File: src/rtl/command_issue_queue.sv
// command_issue_queue
// Buffers 12-bit ALU commands in a circular queue and issues them one at a
// time to the ALU controller as a held `command` word plus a one-cycle
// `syscall` pulse. Issues are spaced ISSUE_GAP cycles apart so that every
// command is latched while the controller sits in IDLE.
// Optional feature macro: CMD_ISSUE_STATS_EN adds the `issued_count` and
// `stall_seen` statistics outputs.
module command_issue_queue #(
  parameter int DEPTH     = 8,  // power of two, >= 2
  parameter int ISSUE_GAP = 5   // >= 4
) (
  input  logic                     clk,
  input  logic                     rst_n,
  input  logic [11:0]              cmd_in,
  input  logic                     cmd_valid,
  output logic                     cmd_ready,
  input  logic                     halt,
  output logic [11:0]              command,
  output logic                     syscall,
  output logic [$clog2(DEPTH):0]   count,
  output logic                     busy
`ifdef CMD_ISSUE_STATS_EN
  ,
  output logic [15:0]              issued_count,
  output logic                     stall_seen
`endif
);

  localparam int AW = $clog2(DEPTH);
  localparam int CW = AW + 1;
  localparam int GW = $clog2(ISSUE_GAP);
  localparam logic [GW-1:0] GAP_LOAD = GW'(ISSUE_GAP - 2);

  typedef enum logic [1:0] {
    S_IDLE,
    S_ISSUE,
    S_HOLD
  } state_e;

  state_e          state_q, state_d;
  logic [GW-1:0]   gap_q, gap_d;
  logic [AW-1:0]   wr_ptr_q, wr_ptr_d;
  logic [AW-1:0]   rd_ptr_q, rd_ptr_d;
  logic [CW-1:0]   count_q, count_d;
  logic [11:0]     command_q, command_d;
  logic [11:0]     mem_q [DEPTH];

  logic push;
  logic pop;
  logic can_issue;

  // Handshake and issue qualifiers; cmd_ready depends on occupancy only.
  assign cmd_ready = (count_q != CW'(DEPTH));
  assign push      = cmd_valid && cmd_ready;
  assign can_issue = (count_q != '0) && !halt;

  // Issue FSM: next state, gap counter and pop decision.
  always_comb begin
    // NOTE: every signal driven here gets a default first so no path leaves
    // it unassigned, which would otherwise infer a latch.
    state_d = state_q;
    gap_d   = gap_q;
    pop     = 1'b0;
    unique case (state_q)
      S_IDLE: begin
        if (can_issue) begin
          pop     = 1'b1;
          state_d = S_ISSUE;
        end
      end
      S_ISSUE: begin
        state_d = S_HOLD;
        gap_d   = GAP_LOAD;
      end
      S_HOLD: begin
        if (gap_q == '0) begin
          // halt is only looked at here, so a running gap is never cut short
          if (can_issue) begin
            pop     = 1'b1;
            state_d = S_ISSUE;
          end else begin
            state_d = S_IDLE;
          end
        end else begin
          gap_d = gap_q - GW'(1);
        end
      end
      default: state_d = S_IDLE;
    endcase
  end

  // Pointer, occupancy and command-register updates.
  always_comb begin
    wr_ptr_d  = push ? wr_ptr_q + AW'(1) : wr_ptr_q;
    rd_ptr_d  = pop  ? rd_ptr_q + AW'(1) : rd_ptr_q;
    command_d = pop  ? mem_q[rd_ptr_q]   : command_q;
    count_d   = count_q;
    unique case ({push, pop})
      2'b10:   count_d = count_q + CW'(1);
      2'b01:   count_d = count_q - CW'(1);
      default: count_d = count_q;
    endcase
  end

  // Control state registers with asynchronous reset.
  always_ff @(posedge clk or negedge rst_n) begin
    if (!rst_n) begin
      // NOTE: sequential state uses non-blocking assignments so every flop
      // samples pre-edge values regardless of statement order.
      state_q   <= S_IDLE;
      gap_q     <= '0;
      wr_ptr_q  <= '0;
      rd_ptr_q  <= '0;
      count_q   <= '0;
      command_q <= 12'h000;
    end else begin
      state_q   <= state_d;
      gap_q     <= gap_d;
      wr_ptr_q  <= wr_ptr_d;
      rd_ptr_q  <= rd_ptr_d;
      count_q   <= count_d;
      command_q <= command_d;
    end
  end

  // Queue storage write port.
  always_ff @(posedge clk) begin
    // NOTE: storage is deliberately not reset; the occupancy counter and
    // pointers define which entries are valid, so stale data is never read.
    if (push) begin
      mem_q[wr_ptr_q] <= cmd_in;
    end
  end

  assign syscall = (state_q == S_ISSUE);
  assign busy    = (state_q != S_IDLE);
  assign command = command_q;
  assign count   = count_q;

`ifdef CMD_ISSUE_STATS_EN
  logic [15:0] issued_count_q, issued_count_d;
  logic        stall_seen_q, stall_seen_d;

  // Statistics: issues counted on every pop edge (wraps), sticky stall flag.
  always_comb begin
    issued_count_d = pop ? issued_count_q + 16'd1 : issued_count_q;
    stall_seen_d   = stall_seen_q || (cmd_valid && !cmd_ready);
  end

  // Statistics registers, cleared only by reset.
  always_ff @(posedge clk or negedge rst_n) begin
    if (!rst_n) begin
      issued_count_q <= '0;
      stall_seen_q   <= 1'b0;
    end else begin
      issued_count_q <= issued_count_d;
      stall_seen_q   <= stall_seen_d;
    end
  end

  assign issued_count = issued_count_q;
  assign stall_seen   = stall_seen_q;
`endif

endmodule

File: config.mk
export PLATFORM = ihp-sg13g2
export DESIGN_NAME = command_issue_queue
export DESIGN_NICKNAME = d
export VERILOG_FILES = /design/src/rtl/command_issue_queue.sv
export SDC_FILE = /design/constraint.sdc
export NUM_CORES = 1
export LEC_CHECK = 0
export ABC_CLOCK_PERIOD_IN_PS = 1350
export BUFFER_PORTS_ARGS = -buffer_cell sg13g2_buf_4
export CORE_MARGIN = 24
export CORE_UTILIZATION = 60
export DETAILED_ROUTE_END_ITERATION = 7
export GPL_ROUTABILITY_DRIVEN = 1
export PLACE_DENSITY = 0.81
export SLEW_MARGIN = 30
export SYNTH_ARGS = -nofsm -noshare
export SYNTH_HDL_FRONTEND = slang
export SYNTH_SLANG_ARGS = --single-unit
File: constraint.sdc
create_clock -name clk -period 1.35 [get_ports clk]
set_input_delay 0.0675 -clock clk [delete_from_list [all_inputs] [get_ports clk]]
set_output_delay 0.0675 -clock clk [all_outputs]
set_load 0.05 [all_outputs]
File: ihp-sg13g2_excerpts/config.mk
# Excerpt of ihp-sg13g2/config.mk
# A value set with ?= is a default, which the design's own settings replace.
export DONT_USE_CELLS += \
sg13g2_lgcp_1 \
sg13g2_sighold \
sg13g2_slgcp_1 \
sg13g2_dfrbp_2
export IO_PLACER_V ?= Metal2
export IO_PLACER_H ?= Metal3
export CORE_MARGIN ?= 17.5
export PLACE_DENSITY ?= 0.65
export MIN_ROUTING_LAYER    ?= Metal2
export MAX_ROUTING_LAYER    ?= Metal5
File: ihp-sg13g2_excerpts/tech.lef
# Excerpt of ihp-sg13g2/lef/sg13g2_tech.lef
LAYER Metal1
  TYPE ROUTING ;
  DIRECTION HORIZONTAL ;
  PITCH 0.42 ;
  WIDTH 0.16 ;
END Metal1
LAYER Metal2
  TYPE ROUTING ;
  DIRECTION VERTICAL ;
  PITCH 0.48 ;
  WIDTH 0.20 ;
END Metal2
LAYER Metal3
  TYPE ROUTING ;
  DIRECTION HORIZONTAL ;
  PITCH 0.42 ;
  WIDTH 0.20 ;
END Metal3
LAYER Metal4
  TYPE ROUTING ;
  DIRECTION VERTICAL ;
  PITCH 0.48 ;
  WIDTH 0.20 ;
END Metal4
LAYER Metal5
  TYPE ROUTING ;
  DIRECTION HORIZONTAL ;
  PITCH 0.42 ;
  WIDTH 0.20 ;
END Metal5
# Excerpt of ihp-sg13g2/lef/sg13g2_stdcell.lef
SITE CoreSite
  CLASS CORE ;
  SIZE 0.48 BY 3.78 ;
END CoreSite
File: ihp-sg13g2_excerpts/setRC.tcl
# Excerpt of ihp-sg13g2/setRC.tcl
# Resistance in kohm and capacitance in pF, per um of wire. Final timing uses extracted values instead.
set_layer_rc -layer Metal2 -resistance 2.53519E-03 -capacitance 1.69121E-04
set_layer_rc -layer Metal3 -resistance 1.54329E-03 -capacitance 1.82832E-04
set_layer_rc -layer Metal4 -resistance 6.31424E-04 -capacitance 1.66454E-04
set_layer_rc -layer Metal5 -resistance 6.84051E-04 -capacitance 8.57431E-05
set_wire_rc -signal -resistance 2.07259E-03 -capacitance 1.73072E-04
set_wire_rc -clock -resistance 2.48603E-03 -capacitance 1.44812E-04
File: ihp-sg13g2_excerpts/cells.lib
/* An excerpt, not the whole library; the values are those that the flow read. It holds, for a
   selection of cell families, the type with the most total area after synthesis of run 1. Some
   cells of the worst setup path after layout of run 1 are included. Some of that path's arcs have
   their delay table, in full. Of an arc's conditions, only those that set its delay on the path are
   kept. Further tables are examples, with their first few index points only. Other cells,
   attributes and tables are omitted. */
/* ihp-sg13g2/lib/sg13g2_stdcell_typ_1p20V_25C.lib */
library (sg13g2_stdcell_typ_1p20V_25C) {
  delay_model : table_lookup;
  capacitive_load_unit (1,pf);
  leakage_power_unit : "1pW";
  time_unit : "1ns";
  voltage_unit : "1V";
  input_threshold_pct_fall : 50;
  input_threshold_pct_rise : 50;
  nom_temperature : 25;
  nom_voltage : 1.2;
  output_threshold_pct_fall : 50;
  output_threshold_pct_rise : 50;
  slew_lower_threshold_pct_fall : 20;
  slew_lower_threshold_pct_rise : 20;
  slew_upper_threshold_pct_fall : 80;
  slew_upper_threshold_pct_rise : 80;
  operating_conditions (sg13g2_stdcell_typ_1p20V_25C) {
    process : 1;
    temperature : 25;
    voltage : 1.2;
  }
  power_lut_template (POWER_7x7ds1) {
    variable_1 : input_transition_time;
    variable_2 : total_output_net_capacitance;
  }
  lu_table_template (TIMING_DELAY_7x7ds1) {
    variable_1 : input_net_transition;
    variable_2 : total_output_net_capacitance;
  }
  power_lut_template (passive_POWER_7x1ds1) {
    variable_1 : input_transition_time;
  }
  cell (sg13g2_a221oi_1) {
    area : 14.5152;
    pin (Y) {
      direction : "output";
      function : "!((A1*A2)+(B1*B2)+C1)";
      timing () {
        related_pin : "B2";
        timing_sense : negative_unate;
        timing_type : combinational;
        when : "(A1 * !A2 * B1 * !C1)";
        cell_rise (TIMING_DELAY_7x7ds1) {
          index_1 ("0.0186, 0.0966, 0.174, 0.3294, 0.6408, 1.263, 2.5074");
          index_2 ("0.001, 0.0234, 0.039, 0.0648, 0.108, 0.18, 0.3");
          values ( \
            "0.107336, 0.3069, 0.444153, 0.670791, 1.05023, 1.68157, 2.73412", \
            "0.136267, 0.33759, 0.475176, 0.70241, 1.08132, 1.71433, 2.76564", \
            "0.157489, 0.364341, 0.502094, 0.729024, 1.10886, 1.74051, 2.79396", \
            "0.190059, 0.415989, 0.55627, 0.784059, 1.16386, 1.79589, 2.8489", \
            "0.23475, 0.5061, 0.657984, 0.894278, 1.27707, 1.90975, 2.9628", \
            "0.292029, 0.639331, 0.81966, 1.08393, 1.48967, 2.13348, 3.18669", \
            "0.375875, 0.83052, 1.06028, 1.38107, 1.84952, 2.54799, 3.6347" \
          );
        }
      }
    }
    pin (A1) {
      direction : "input";
      capacitance : 0.00296655;
    }
    pin (A2) {
      direction : "input";
      capacitance : 0.00300247;
    }
    pin (B1) {
      direction : "input";
      capacitance : 0.00292453;
    }
    pin (B2) {
      direction : "input";
      capacitance : 0.00302059;
    }
    pin (C1) {
      direction : "input";
      capacitance : 0.0028559;
    }
  }
  cell (sg13g2_buf_8) {
    area : 23.5872;
    cell_leakage_power : 692.69;
    pin (X) {
      direction : "output";
      function : "A";
    }
    pin (A) {
      direction : "input";
      capacitance : 0.00856578;
    }
  }
  cell (sg13g2_dfrbpq_1) {
    area : 48.9888;
    cell_leakage_power : 510.516;
    pin (Q) {
      direction : "output";
      function : "IQ";
    }
    pin (CLK) {
      direction : "input";
      capacitance : 0.00276968;
      internal_power () {
        rise_power (passive_POWER_7x1ds1) {
          index_1 ("0.0186, 0.0966, 0.174");
          values ( \
            "0.0110468, 0.0106605, 0.0106869" \
          );
        }
      }
    }
    pin (D) {
      direction : "input";
      capacitance : 0.00141962;
    }
    pin (RESET_B) {
      direction : "input";
      capacitance : 0.00508666;
    }
    ff (IQ,IQN) {
      clear : "RESET_B'";
      clocked_on : "CLK";
      next_state : "D";
    }
  }
  cell (sg13g2_mux2_1) {
    area : 18.144;
    cell_leakage_power : 246.339;
    pin (X) {
      direction : "output";
      function : "(!S*A0)+(S*A1)";
      internal_power () {
        related_pin : "S";
        rise_power (POWER_7x7ds1) {
          index_1 ("0.0186, 0.0966");
          index_2 ("0.001, 0.0234, 0.039");
          values ( \
            "0.00907677, 0.00945737, 0.00948487", \
            "0.00898543, 0.00934673, 0.00940513" \
          );
        }
      }
    }
    pin (A0) {
      direction : "input";
      capacitance : 0.00278055;
    }
    pin (A1) {
      direction : "input";
      capacitance : 0.00288461;
    }
    pin (S) {
      direction : "input";
      capacitance : 0.00505031;
    }
  }
  cell (sg13g2_xnor2_1) {
    area : 14.5152;
    pin (Y) {
      direction : "output";
      function : "!(A^B)";
      timing () {
        related_pin : "B";
        timing_sense : positive_unate;
        timing_type : combinational;
        when : "A";
        cell_fall (TIMING_DELAY_7x7ds1) {
          index_1 ("0.0186, 0.0966, 0.174, 0.3294, 0.6408, 1.263, 2.5074");
          index_2 ("0.001, 0.0234, 0.039, 0.0648, 0.108, 0.18, 0.3");
          values ( \
            "0.0719399, 0.16319, 0.226812, 0.332832, 0.510714, 0.807499, 1.30246", \
            "0.103958, 0.197621, 0.261463, 0.36738, 0.544958, 0.841922, 1.3369", \
            "0.124748, 0.219568, 0.283388, 0.389361, 0.566959, 0.863857, 1.35867", \
            "0.154555, 0.252014, 0.315671, 0.421833, 0.598694, 0.895938, 1.39053", \
            "0.19492, 0.296388, 0.360298, 0.466335, 0.643191, 0.939194, 1.43381", \
            "0.244924, 0.354675, 0.419307, 0.524735, 0.701758, 0.997893, 1.49123", \
            "0.304219, 0.432399, 0.497355, 0.60497, 0.782212, 1.07803, 1.5721" \
          );
        }
      }
    }
    pin (A) {
      direction : "input";
      capacitance : 0.00562179;
    }
    pin (B) {
      direction : "input";
      capacitance : 0.00508831;
    }
  }
}
### The excerpt's cells in the synthesized netlist of run 1

Instances and area
* dfrbpq_1: count 123, total area 6025.6 µm²
* mux2_1: count 122, total area 2213.6 µm²
* buf_8: count 6, total area 141.5 µm²
* xnor2_1: count 6, total area 87.1 µm²
* a221oi_1: count 4, total area 58.1 µm²
* other types (25): count 117, total area 1827.1 µm²
* total: count 378, total area 10352.9 µm²

### Cell delays on the worst setup path of the routed design of run 1

Extracted parasitics: loads include the wires, and delays are computed at the effective capacitance, not at the whole load.

* path kind: register to register
* launch clock arrival: 0.4263 ns

Arc by arc
* dfrbpq_1: arc CLK to Q, edge in and out rise to fall, input wire delay 0.0000 ns, input slew 0.0372 ns, output load 0.0220 pF, arc delay 0.2146 ns, output arrival 0.6409 ns
* or3_1: arc A to X, edge in and out fall to fall, input wire delay 0.0001 ns, input slew 0.0751 ns, output load 0.0267 pF, arc delay 0.2357 ns, output arrival 0.8767 ns
* a221oi_1: arc B2 to Y, edge in and out fall to rise, input wire delay 0.0002 ns, input slew 0.1023 ns, output load 0.0084 pF, arc delay 0.2041 ns, output arrival 1.0809 ns
* buf_2: arc A to X, edge in and out rise to rise, input wire delay 0.0001 ns, input slew 0.1703 ns, output load 0.0121 pF, arc delay 0.1342 ns, output arrival 1.2152 ns
* buf_4: arc A to X, edge in and out rise to rise, input wire delay 0.0002 ns, input slew 0.0412 ns, output load 0.0530 pF, arc delay 0.1246 ns, output arrival 1.3399 ns
* nand3_1: arc C to Y, edge in and out rise to fall, input wire delay 0.0019 ns, input slew 0.0678 ns, output load 0.0060 pF, arc delay 0.1042 ns, output arrival 1.4460 ns
* xnor2_1: arc B to Y, edge in and out fall to fall, input wire delay 0.0000 ns, input slew 0.1057 ns, output load 0.0016 pF, arc delay 0.1091 ns, output arrival 1.5552 ns

* data arrival time: 1.5552 ns
* required time: 1.6533 ns
* path slack: 0.0981 ns

==> flow_summary.json, run 1 <==
{
  "num_antenna_cells": 0,
  "p_leak_nw": 367,
  "cts-resized-gates": 0,
  "yosys.cell_types.count": 30,
  "fin_nets": 593,
  "holdWs_ps": 30.0,
  "synth_top_cell_by_area": "dfrbpq_1",
  "netlist_area_um2": 10400,
  "ys.warnings.count": 1,
  "grt-ovfl-total": 0,
  "postSynthCellCount": 378,
  "hold_class": "in2reg",
  "mostFrequentLayoutCell": "dfrbpq_1",
  "cts_made_buffers": 49,
  "root_buffer": "buf_4",
  "worst_slew_pin_slew_ps": 444,
  "metal2_usage": 0.187,
  "synthMuxAreaShare": 0.302,
  "instances_no_fill": 580,
  "worst_ep_required_time_ps": 1650,
  "relSlewSlack": 0.823,
  "synth.top_cells.by_area": "dfrbpq_1 58%, mux2_1 21%, mux4_1 8.8%, buf_8 1.4%, buf_1 1.1%",
  "drtIter0Drc": 138,
  "metal3_usage": 0.117,
  "std_cell_rows": 34,
  "clkLatencyLatePin_ps": 430,
  "vias": 3441,
  "rsz0062_at_grt": "no",
  "yosysSeqAreaShare": 0.582,
  "start_util": 0.615,
  "yosys.area_share.simple": 0.0373,
  "fp.dieW_um": 179,
  "drv_fanout": 1,
  "layout_common_cells": "123 x dfrbpq_1, 122 x mux2_1, 96 x tiehi",
  "cts_sinks": 123,
  "cp-end-kind": "flop",
  "synth-xor-area-share": 0.00981,
  "worstSetupStartpoint": "gap_q[0]",
  "avgSynthCellArea_um2": 27.4,
  "hold_viol": 0,
  "first_global_vias": 3794,
  "synth_comb_area_leader": "multiplexers",
  "finClkSkew_ps": 8.59,
  "remaining_drc_errors": 0,
  "dp_hpwl_mm": 12.0,
  "synth_compound_area_frac": 0.0205,
  "ys_ff_latch": 123,
  "period_share": 0.927,
  "clk_pin_slew_ps": 40,
  "finalSetupViolCount": 0,
  "grt_max_degree": 17,
  "clockBufferDepth": 3,
  "grt_usage": 0.0744,
  "place_inst": 511,
  "antenna_found_initial": 0,
  "slew_violations": 0,
  "start_kind": "flop",
  "yosys.area.top_type_share": 0.582,
  "fillCellCount": 645,
  "drtPass1Iterations": 4,
  "clock.fmax_ghz": 0.799,
  "power_density_nw_per_um2": 1250,
  "grt_pass1_wl_mm": 26.3,
  "fin_tns_setup_ps": 0,
  "io_pins": 35,
  "final.min_clock_period_ps": 1250,
  "antenna_left": 0,
  "use_metal4": 0.000997,
  "wirelength_mm": 16.6,
  "violations": "max-fanout violations",
  "core_um2": 16800,
  "ir_drop_mv": 14.8,
  "timing.rr.start": "gap_q[0]",
  "crit_arrival_ps": 1560,
  "crit_type": "reg2reg",
  "cap_violations": 0,
  "min_from": "halt",
  "top_usage_layer": "Metal2",
  "cts_tree": "done",
  "outcome": "finished with violations",
  "tap_cells": 0,
  "die_y_um": 179,
  "drive_gt1_frac": 0.181,
  "viasPerCell": 5.93,
  "die-area_um2": 32200,
  "h-tree-depth": 5,
  "wl_per_cell_um": 28.7,
  "cp_max_fo": 7,
  "numPortBuffers": 34,
  "syn_to_final_growth_pct": 21.6,
  "fin_util": 0.747,
  "gp_congestion": 0.468
}
==> flip-flops by register name, summed over array words and instances (netlist names) <==
register,count
rd_ptr_q,3
mem_q,96
command,12
gap_q,3
state_q,2
count,4
wr_ptr_q,3
==> synthesized netlist by cell type <==
master and count:
dfrbpq_1 123, mux2_1 122, mux4_1 24, buf_1 16, inv_1 9, buf_2 8
buf_4 7, buf_8 6, o21ai_1 6, xnor2_1 6, nand2b_1 5, nand4_1 5
nor2_1 5, a21oi_1 4, a221oi_1 4, nor4_2 4, a21o_1 3, nand2_1 3
nand3_1 3, nor3_1 3, and3_1 2, or2_1 2, a21oi_2 1, a22oi_1 1
inv_4 1, nor3_2 1, or3_1 1, or4_1 1, tiehi 1, xor2_1 1
==> routing by layer <==
| layer | part of all wire | wire length, µm |
|---|---|---|
| Metal2 | 0.54 | 9010 |
| Metal3 | 0.44 | 7330 |
| Metal4 | 0.017 | 289 |
| Metal5 | 0 | 0 |
==> path summary, 6_finish.rpt <==
kind	end	slack (ps)	depth (start not counted)
min in group asynchronous	count[2]	230	2
max	rd_ptr_q[2]	100	6
min	count[2]	30	4
max in group asynchronous	rd_ptr_q[2]	790	3
min reg2reg	wr_ptr_q[2]	290	1
max reg2reg	rd_ptr_q[2]	100	6
==> report_power, final <==
part           internal, mW  total, mW  switching (mW)
combinational          2.77       4.69            1.92
sequential             7.43       8.17           0.731
clock                  1.77       2.82            1.05
total                  12.0       15.7            3.70
==> final cells by class <==
cell class	count	area, µm²	area share
Timing Repair Buffer	90	1090	0.0869
Clock inverter	5	27.2	0.00216
Multi-Input combinational cell	207	3830	0.304
Clock buffer	49	856	0.0680
Tie cell	96	697	0.0553
Sequential cell	123	6030	0.479
Inverter	10	59.9	0.00476
==> cells by family (layout without fill, tap and decap cells) <==
family | count (synthesis) | in the layout
AND/OR/NAND/NOR | 35 | 35
flip-flops | 123 | 123
multiplexers | 146 | 146
AO/OA/AOI/OAI | 19 | 19
other | 1 | 96
XOR/XNOR | 7 | 7
buffers and inverters | 47 | 154
==> stage by stage <==
stage               power (mW)  instance area, µm²  setup WS [ps]
floorplan                 11.7               11000           52.9
global route              16.4               12600           11.3
global placement          12.7               11500           44.9
CTS                       15.7               12600           95.7
detailed placement        12.9               11500           7.38
finish                    15.7               12600           98.1
==> worst max-delay path, cell delays in order, from the launching register on <==
cell,delay (ps)
dfrbpq_1,210
or3_1,240
a221oi_1,200
buf_2,130
buf_4,120
nand3_1,100
xnor2_1,110
==> timing repair <==
action | 4_1_cts | 5_1_grt
setup buffers | 2 | 0
hold endpoints to repair | 105 | 0
pin swaps | 1 | 0
setup endpoints to repair | 2 | 4
hold buffers | 14 | 0
No activity file was read; power rests on OpenSTA's default activity.
==> run 2: changes to the inputs <==
Settings changed: RECOVER_POWER from default to 25.
==> run 2 against run 1 <==
  * The flow still finishes with violations (max-fanout violations)
  * Flip-flop and latch count unchanged
  * Final area down 0.75%
  * Global-route usage unchanged
  * Worst hold slack about the same
  * Count of clock-buffer cells in the layout unchanged
  * First-iteration DRC count up 2.2%
  * Clock skew up 0.77 ps
  * Worst setup slack better by 1.5 ps
  * Fmax up 0.12%
  * Die area unchanged
  * Clock power about the same
  * Sequential share of layout area up 0.36 points
==> flow_summary.json, run 2 (same netlist as run 1, synthesis figures left out) <==
{
  "drtPass1Iterations": 4,
  "tap_cells": 0,
  "dp_hpwl_mm": 12.0,
  "drtIter0Drc": 141,
  "worst_slew_pin_slew_ps": 427,
  "first_global_vias": 3794,
  "regArea_um2": 6030,
  "crit_arrival_ps": 1550,
  "grt_pass1_wl_mm": 26.3,
  "path_delay_family": "simple AND/OR/NAND/NOR gates",
  "cp_max_fo": 7,
  "io_pins": 35,
  "final.min_clock_period_ps": 1250,
  "antenna_left": 0,
  "core_um2": 16800,
  "hold_class": "in2reg",
  "fillCellCount": 657,
  "instances_no_fill": 580,
  "remaining_drc_errors": 0,
  "wirelength_mm": 16.7,
  "fp.dieW_um": 179,
  "clk_pin_slew_ps": 40,
  "fin_nets": 593,
  "metal2_length_mm": 9.07,
  "cpMaxStageDelayCell": "or3_1",
  "gp_congestion": 0.468,
  "drive_gt1_frac": 0.159,
  "cts_sinks": 123,
  "finClkSkew_ps": 9.36,
  "clockBufferDepth": 3,
  "route.metal4.wl_um": 239,
  "drv_fanout": 1,
  "place_inst": 511,
  "violations": "max-fanout violations",
  "die-area_um2": 32200,
  "slew_violations": 0,
  "cap_violations": 0,
  "path_cells": "or3_1 -> a221oi_1 -> buf_2 -> buf_4 -> nand3_1 -> xnor2_1",
  "numPortBuffers": 34,
  "crit_type": "reg2reg",
  "period_share": 0.926,
  "grt-ovfl-total": 0,
  "viasPerCell": 5.94,
  "cp-end-kind": "flop",
  "layout_common_cells": "123 x dfrbpq_1, 122 x mux2_1, 96 x tiehi",
  "h-tree-depth": 5,
  "std_cell_rows": 34,
  "die_y_um": 179,
  "finalSetupViolCount": 0,
  "relSlewSlack": 0.830,
  "ir_drop_mv": 14.8,
  "mostFrequentLayoutCell": "dfrbpq_1",
  "rsz0062_at_grt": "no",
  "dr_wl_metal3_mm": 7.37,
  "num_antenna_cells": 0,
  "clkLatencyLatePin_ps": 430,
  "start_kind": "flop",
  "fin_util": 0.742,
  "hold_viol": 0,
  "cts_made_buffers": 49,
  "power_density_nw_per_um2": 1250,
  "multi_input_area_um2": 3830,
  "root_buffer": "buf_4",
  "largest_register_ffs": 96,
  "wl_per_cell_um": 28.8,
  "p_leak_nw": 369,
  "grt_max_degree": 17,
  "syn_to_final_growth_pct": 20.7,
  "crit_buf_inv": 2,
  "fin_tns_setup_ps": 0,
  "vias": 3446,
  "worst_ep_required_time_ps": 1650,
  "grt_usage": 0.0744,
  "start_util": 0.615,
  "slowest_delay_ps": 240,
  "antenna_found_initial": 0,
  "cts_tree": "done",
  "outcome": "finished with violations",
  "clock.fmax_ghz": 0.800,
  "top_register": "mem_q"
}
run 2: cell types whose count changed in the layout (fill, tap and decap cells not counted):
cell and change:
buf_1 +13, buf_4 -13
run 2: path summary, 6_finish.rpt:
kind,startpoint,to,slack [ps],cells after the start
max,gap_q[0],rd_ptr_q[2],100,6
min,halt,count[2],30,4
max reg2reg,gap_q[0],rd_ptr_q[2],100,6
min in group asynchronous,rst_n,count[2],340,2
max in group asynchronous,rst_n,rd_ptr_q[2],650,3
min reg2reg,wr_ptr_q[2],wr_ptr_q[2],290,1
run 2: worst reg2reg max path, delay by kind of cell, from the launching register on:
family	cells	stage delay (ps)
and+or+nand+nor	2	350
buffers and inverters	2	250
DFF	1	210
AOI/OAI and AO/OA	1	200
xor gates and xnor gates	1	110
run 2: layer usage:
layer / global-route usage / part of all wire
Metal2: 0.187 / 0.54
Metal3: 0.117 / 0.44
Metal4: 0.000997 / 0.014
Metal5: 0 / 0
run 2: what timing repair did:
item                                    4_1_cts  5_1_grt
setup buffers                                 2        0
hold endpoints to repair                    105        0
endpoints found under the setup margin        2        4
resized for setup                             0        0
pin swaps                                     1        0
gates cloned                                  0        0
hold buffers                                 14        0
run 2: cell type report:
class                      count  area share
tie                           96      0.0558
multi-input combinational    207       0.306
sequential                   123       0.482
inverter                      10     0.00479
clock buffer                  49      0.0685
timing repair buffer          90      0.0800
clock inverter                 5     0.00218
run 2: power breakdown:
group          internal [mW]  total (mW)  switching, mW
Sequential              7.43        8.15          0.720
Combinational           2.66        4.58           1.92
Clock                   1.77        2.82           1.05
run 2: metrics by stage:
stage | power (mW) | hold WS [ps] | worst slack (ps) | instance area, µm²
finish | 15.6 | 29.7 | 99.6 | 12500
global route | 16.2 | 18.3 | 11.3 | 12500
CTS | 15.7 | 24.5 | 95.7 | 12600
detailed placement | 12.9 | 280 | 7.38 | 11500
floorplan | 11.7 | 165 | 52.9 | 11000
global placement | 12.7 | 276 | 44.9 | 11500
==> run 3: changes to the inputs <==
--- a/config.mk
+++ b/config.mk
@@ -14,4 +14,5 @@
 export PLACE_DENSITY = 0.81
 export RECOVER_POWER = 25
+export SKIP_CTS_REPAIR_TIMING = 1
 export SLEW_MARGIN = 30
 export SYNTH_ARGS = -nofsm -noshare
==> constraint.sdc (replaced) <==
create_clock -name clk -period 1.35 [get_ports clk]
set_input_delay 0.135 -clock clk [delete_from_list [all_inputs] [get_ports clk]]
set_output_delay 0.135 -clock clk [all_outputs]
set_load 0.05 [all_outputs]
==> run 3 against run 2 <==
  * Register-to-register slack got worse by 20 ps
  * Largest power group unchanged
  * Clock skew barely moved
  * The flow still finishes with violations (max-fanout violations)
  * Fmax fell by 1.8%
  * Global-route usage fell by 0.090 points
  * Critical endpoint is now command[4]
==> flow_summary.json, run 3 (same netlist as run 1, synthesis figures left out) <==
{
  "outcome": "finished with violations",
  "violations": "max-fanout violations",
  "io_pins": 35,
  "clockBufferDepth": 3,
  "start_kind": "flop",
  "slew_violations": 0,
  "fillCellCount": 649,
  "fin_nets": 593,
  "syn_to_final_growth_pct": 20.8,
  "hold_viol": 0,
  "worst_slew_pin_slew_ps": 424,
  "netSwitchingFraction": 0.237,
  "hold_class": "in2reg",
  "route.metal4.wl_um": 259,
  "fin_util": 0.743,
  "power_frac_comb": 0.295,
  "grt_pass1_wl_mm": 26.4,
  "layout_common_cells": "123 x dfrbpq_1, 122 x mux2_1, 96 x tiehi",
  "p_clk_frac": 0.181,
  "cts_sinks": 123,
  "cts_tree": "done",
  "gp_congestion": 0.468,
  "clock.fmax_ghz": 0.785,
  "multi_input_area_um2": 3830,
  "p_leak_nw": 371,
  "intPower_mw": 11.9,
  "top_register": "mem_q",
  "dr_wl_metal3_mm": 7.45,
  "num_antenna_cells": 0,
  "power.switching_mw": 3.69,
  "drtPass1Iterations": 4,
  "cap_violations": 0,
  "crit_type": "reg2reg",
  "mostFrequentLayoutCell": "dfrbpq_1",
  "viasPerCell": 6.05,
  "regArea_um2": 6030,
  "std_cell_rows": 34,
  "remaining_drc_errors": 0,
  "first_global_vias": 3785,
  "finClkSkew_ps": 9.63,
  "start_util": 0.615,
  "drive_gt1_frac": 0.162,
  "final.min_clock_period_ps": 1270,
  "holdWs_ps": 139,
  "power_density_nw_per_um2": 1240,
  "root_buffer": "buf_4",
  "finalSetupViolCount": 0,
  "grt_max_degree": 17,
  "clk_pin_slew_ps": 40,
  "cts_made_buffers": 49,
  "drtIter0Drc": 168,
  "fp.dieW_um": 179,
  "worst_ep_required_time_ps": 1660,
  "antenna_left": 0,
  "path_cells": "or3_1 -> a221oi_1 -> buf_2 -> buf_1 -> mux2_1",
  "wirelength_mm": 16.9,
  "vias": 3509,
  "metal2_length_mm": 9.15,
  "core_um2": 16800,
  "fin_tns_setup_ps": 0,
  "period_share": 0.943,
  "dp_hpwl_mm": 12.0,
  "clkLatencyLatePin_ps": 430,
  "drv_fanout": 1,
  "cp_max_fo": 6,
  "r2r_slack_ps": 80,
  "tap_cells": 0,
  "cp-end-kind": "flop",
  "die-area_um2": 32200,
  "largest_register_ffs": 96,
  "ir_drop_mv": 7.21,
  "grt-ovfl-total": 0,
  "slowest_delay_ps": 230,
  "h-tree-depth": 5,
  "cpMaxStageDelayCell": "or3_1",
  "numPortBuffers": 34,
  "antenna_found_initial": 0,
  "relSlewSlack": 0.831,
  "wl_per_cell_um": 29.1,
  "grt_usage": 0.0734,
  "die_y_um": 179,
  "crit_arrival_ps": 1580,
  "power_frac_seq": 0.524
}
## run 3: changes by cell type in the layout (fill, tap and decap cells not counted)
cell	before	now
buf_4	56	58
buf_1	40	38
## run 3: routing by layer
| layer | vias to the layer above | track usage | share of wire |
|---|---|---|---|
| Metal1 | 1811 | - | - |
| Metal2 | 1656 | 0.187 | 0.54 |
| Metal3 | 42 | 0.114 | 0.44 |
| Metal4 | 0 | 0.00128 | 0.015 |
| Metal5 | - | 0 | 0 |
## run 3: per-stage QoR
stage	worst slack (ps)	instance area [µm²]	power [mW]	std cells
detailed placement	35.0	11500	12.9	511
CTS	24.9	12400	15.7	565
global placement	54.5	11500	12.7	511
finish	76.3	12500	15.6	580
global route	-5.10	12500	16.3	580
floorplan	52.9	11000	11.7	473
## run 3: final cells by class
class / count / share of cell area
clock buffers: 49 / 0.0685
clock inverters: 5 / 0.00218
inverters: 10 / 0.00479
multi-input cells: 207 / 0.306
flip-flops and latches: 123 / 0.482
tie cells: 96 / 0.0557
repair buffers: 90 / 0.0811
## run 3: final timing paths
kind	cells after the start	start	end
min in group asynchronous	2	rst_n	count[1]
min	5	halt	count[2]
max reg2reg	5	gap_q[0]	command[4]
min reg2reg	1	wr_ptr_q[2]	wr_ptr_q[2]
max in group asynchronous	3	rst_n	rd_ptr_q[0]
max	5	gap_q[0]	command[4]
## run 3: power by group through the flow
stage / Sequential [mW] / Clock [mW] / Combinational [mW]
global route: 8.31 / 3.03 / 4.93
finish: 8.16 / 2.82 / 4.59
detailed placement: 8.23 / 0 / 4.64
floorplan: 8.27 / 0 / 3.41
global placement: 8.16 / 0 / 4.53
CTS: 8.18 / 2.84 / 4.67
## run 3: worst max-delay path, delay by kind of cell (launching register included)
family	cells	cell delay, ps
buffers and inverters	2	320
AND/OR/NAND/NOR	1	230
flip-flops	1	210
multiplexers	1	210
AO/OA/AOI/OAI	1	180
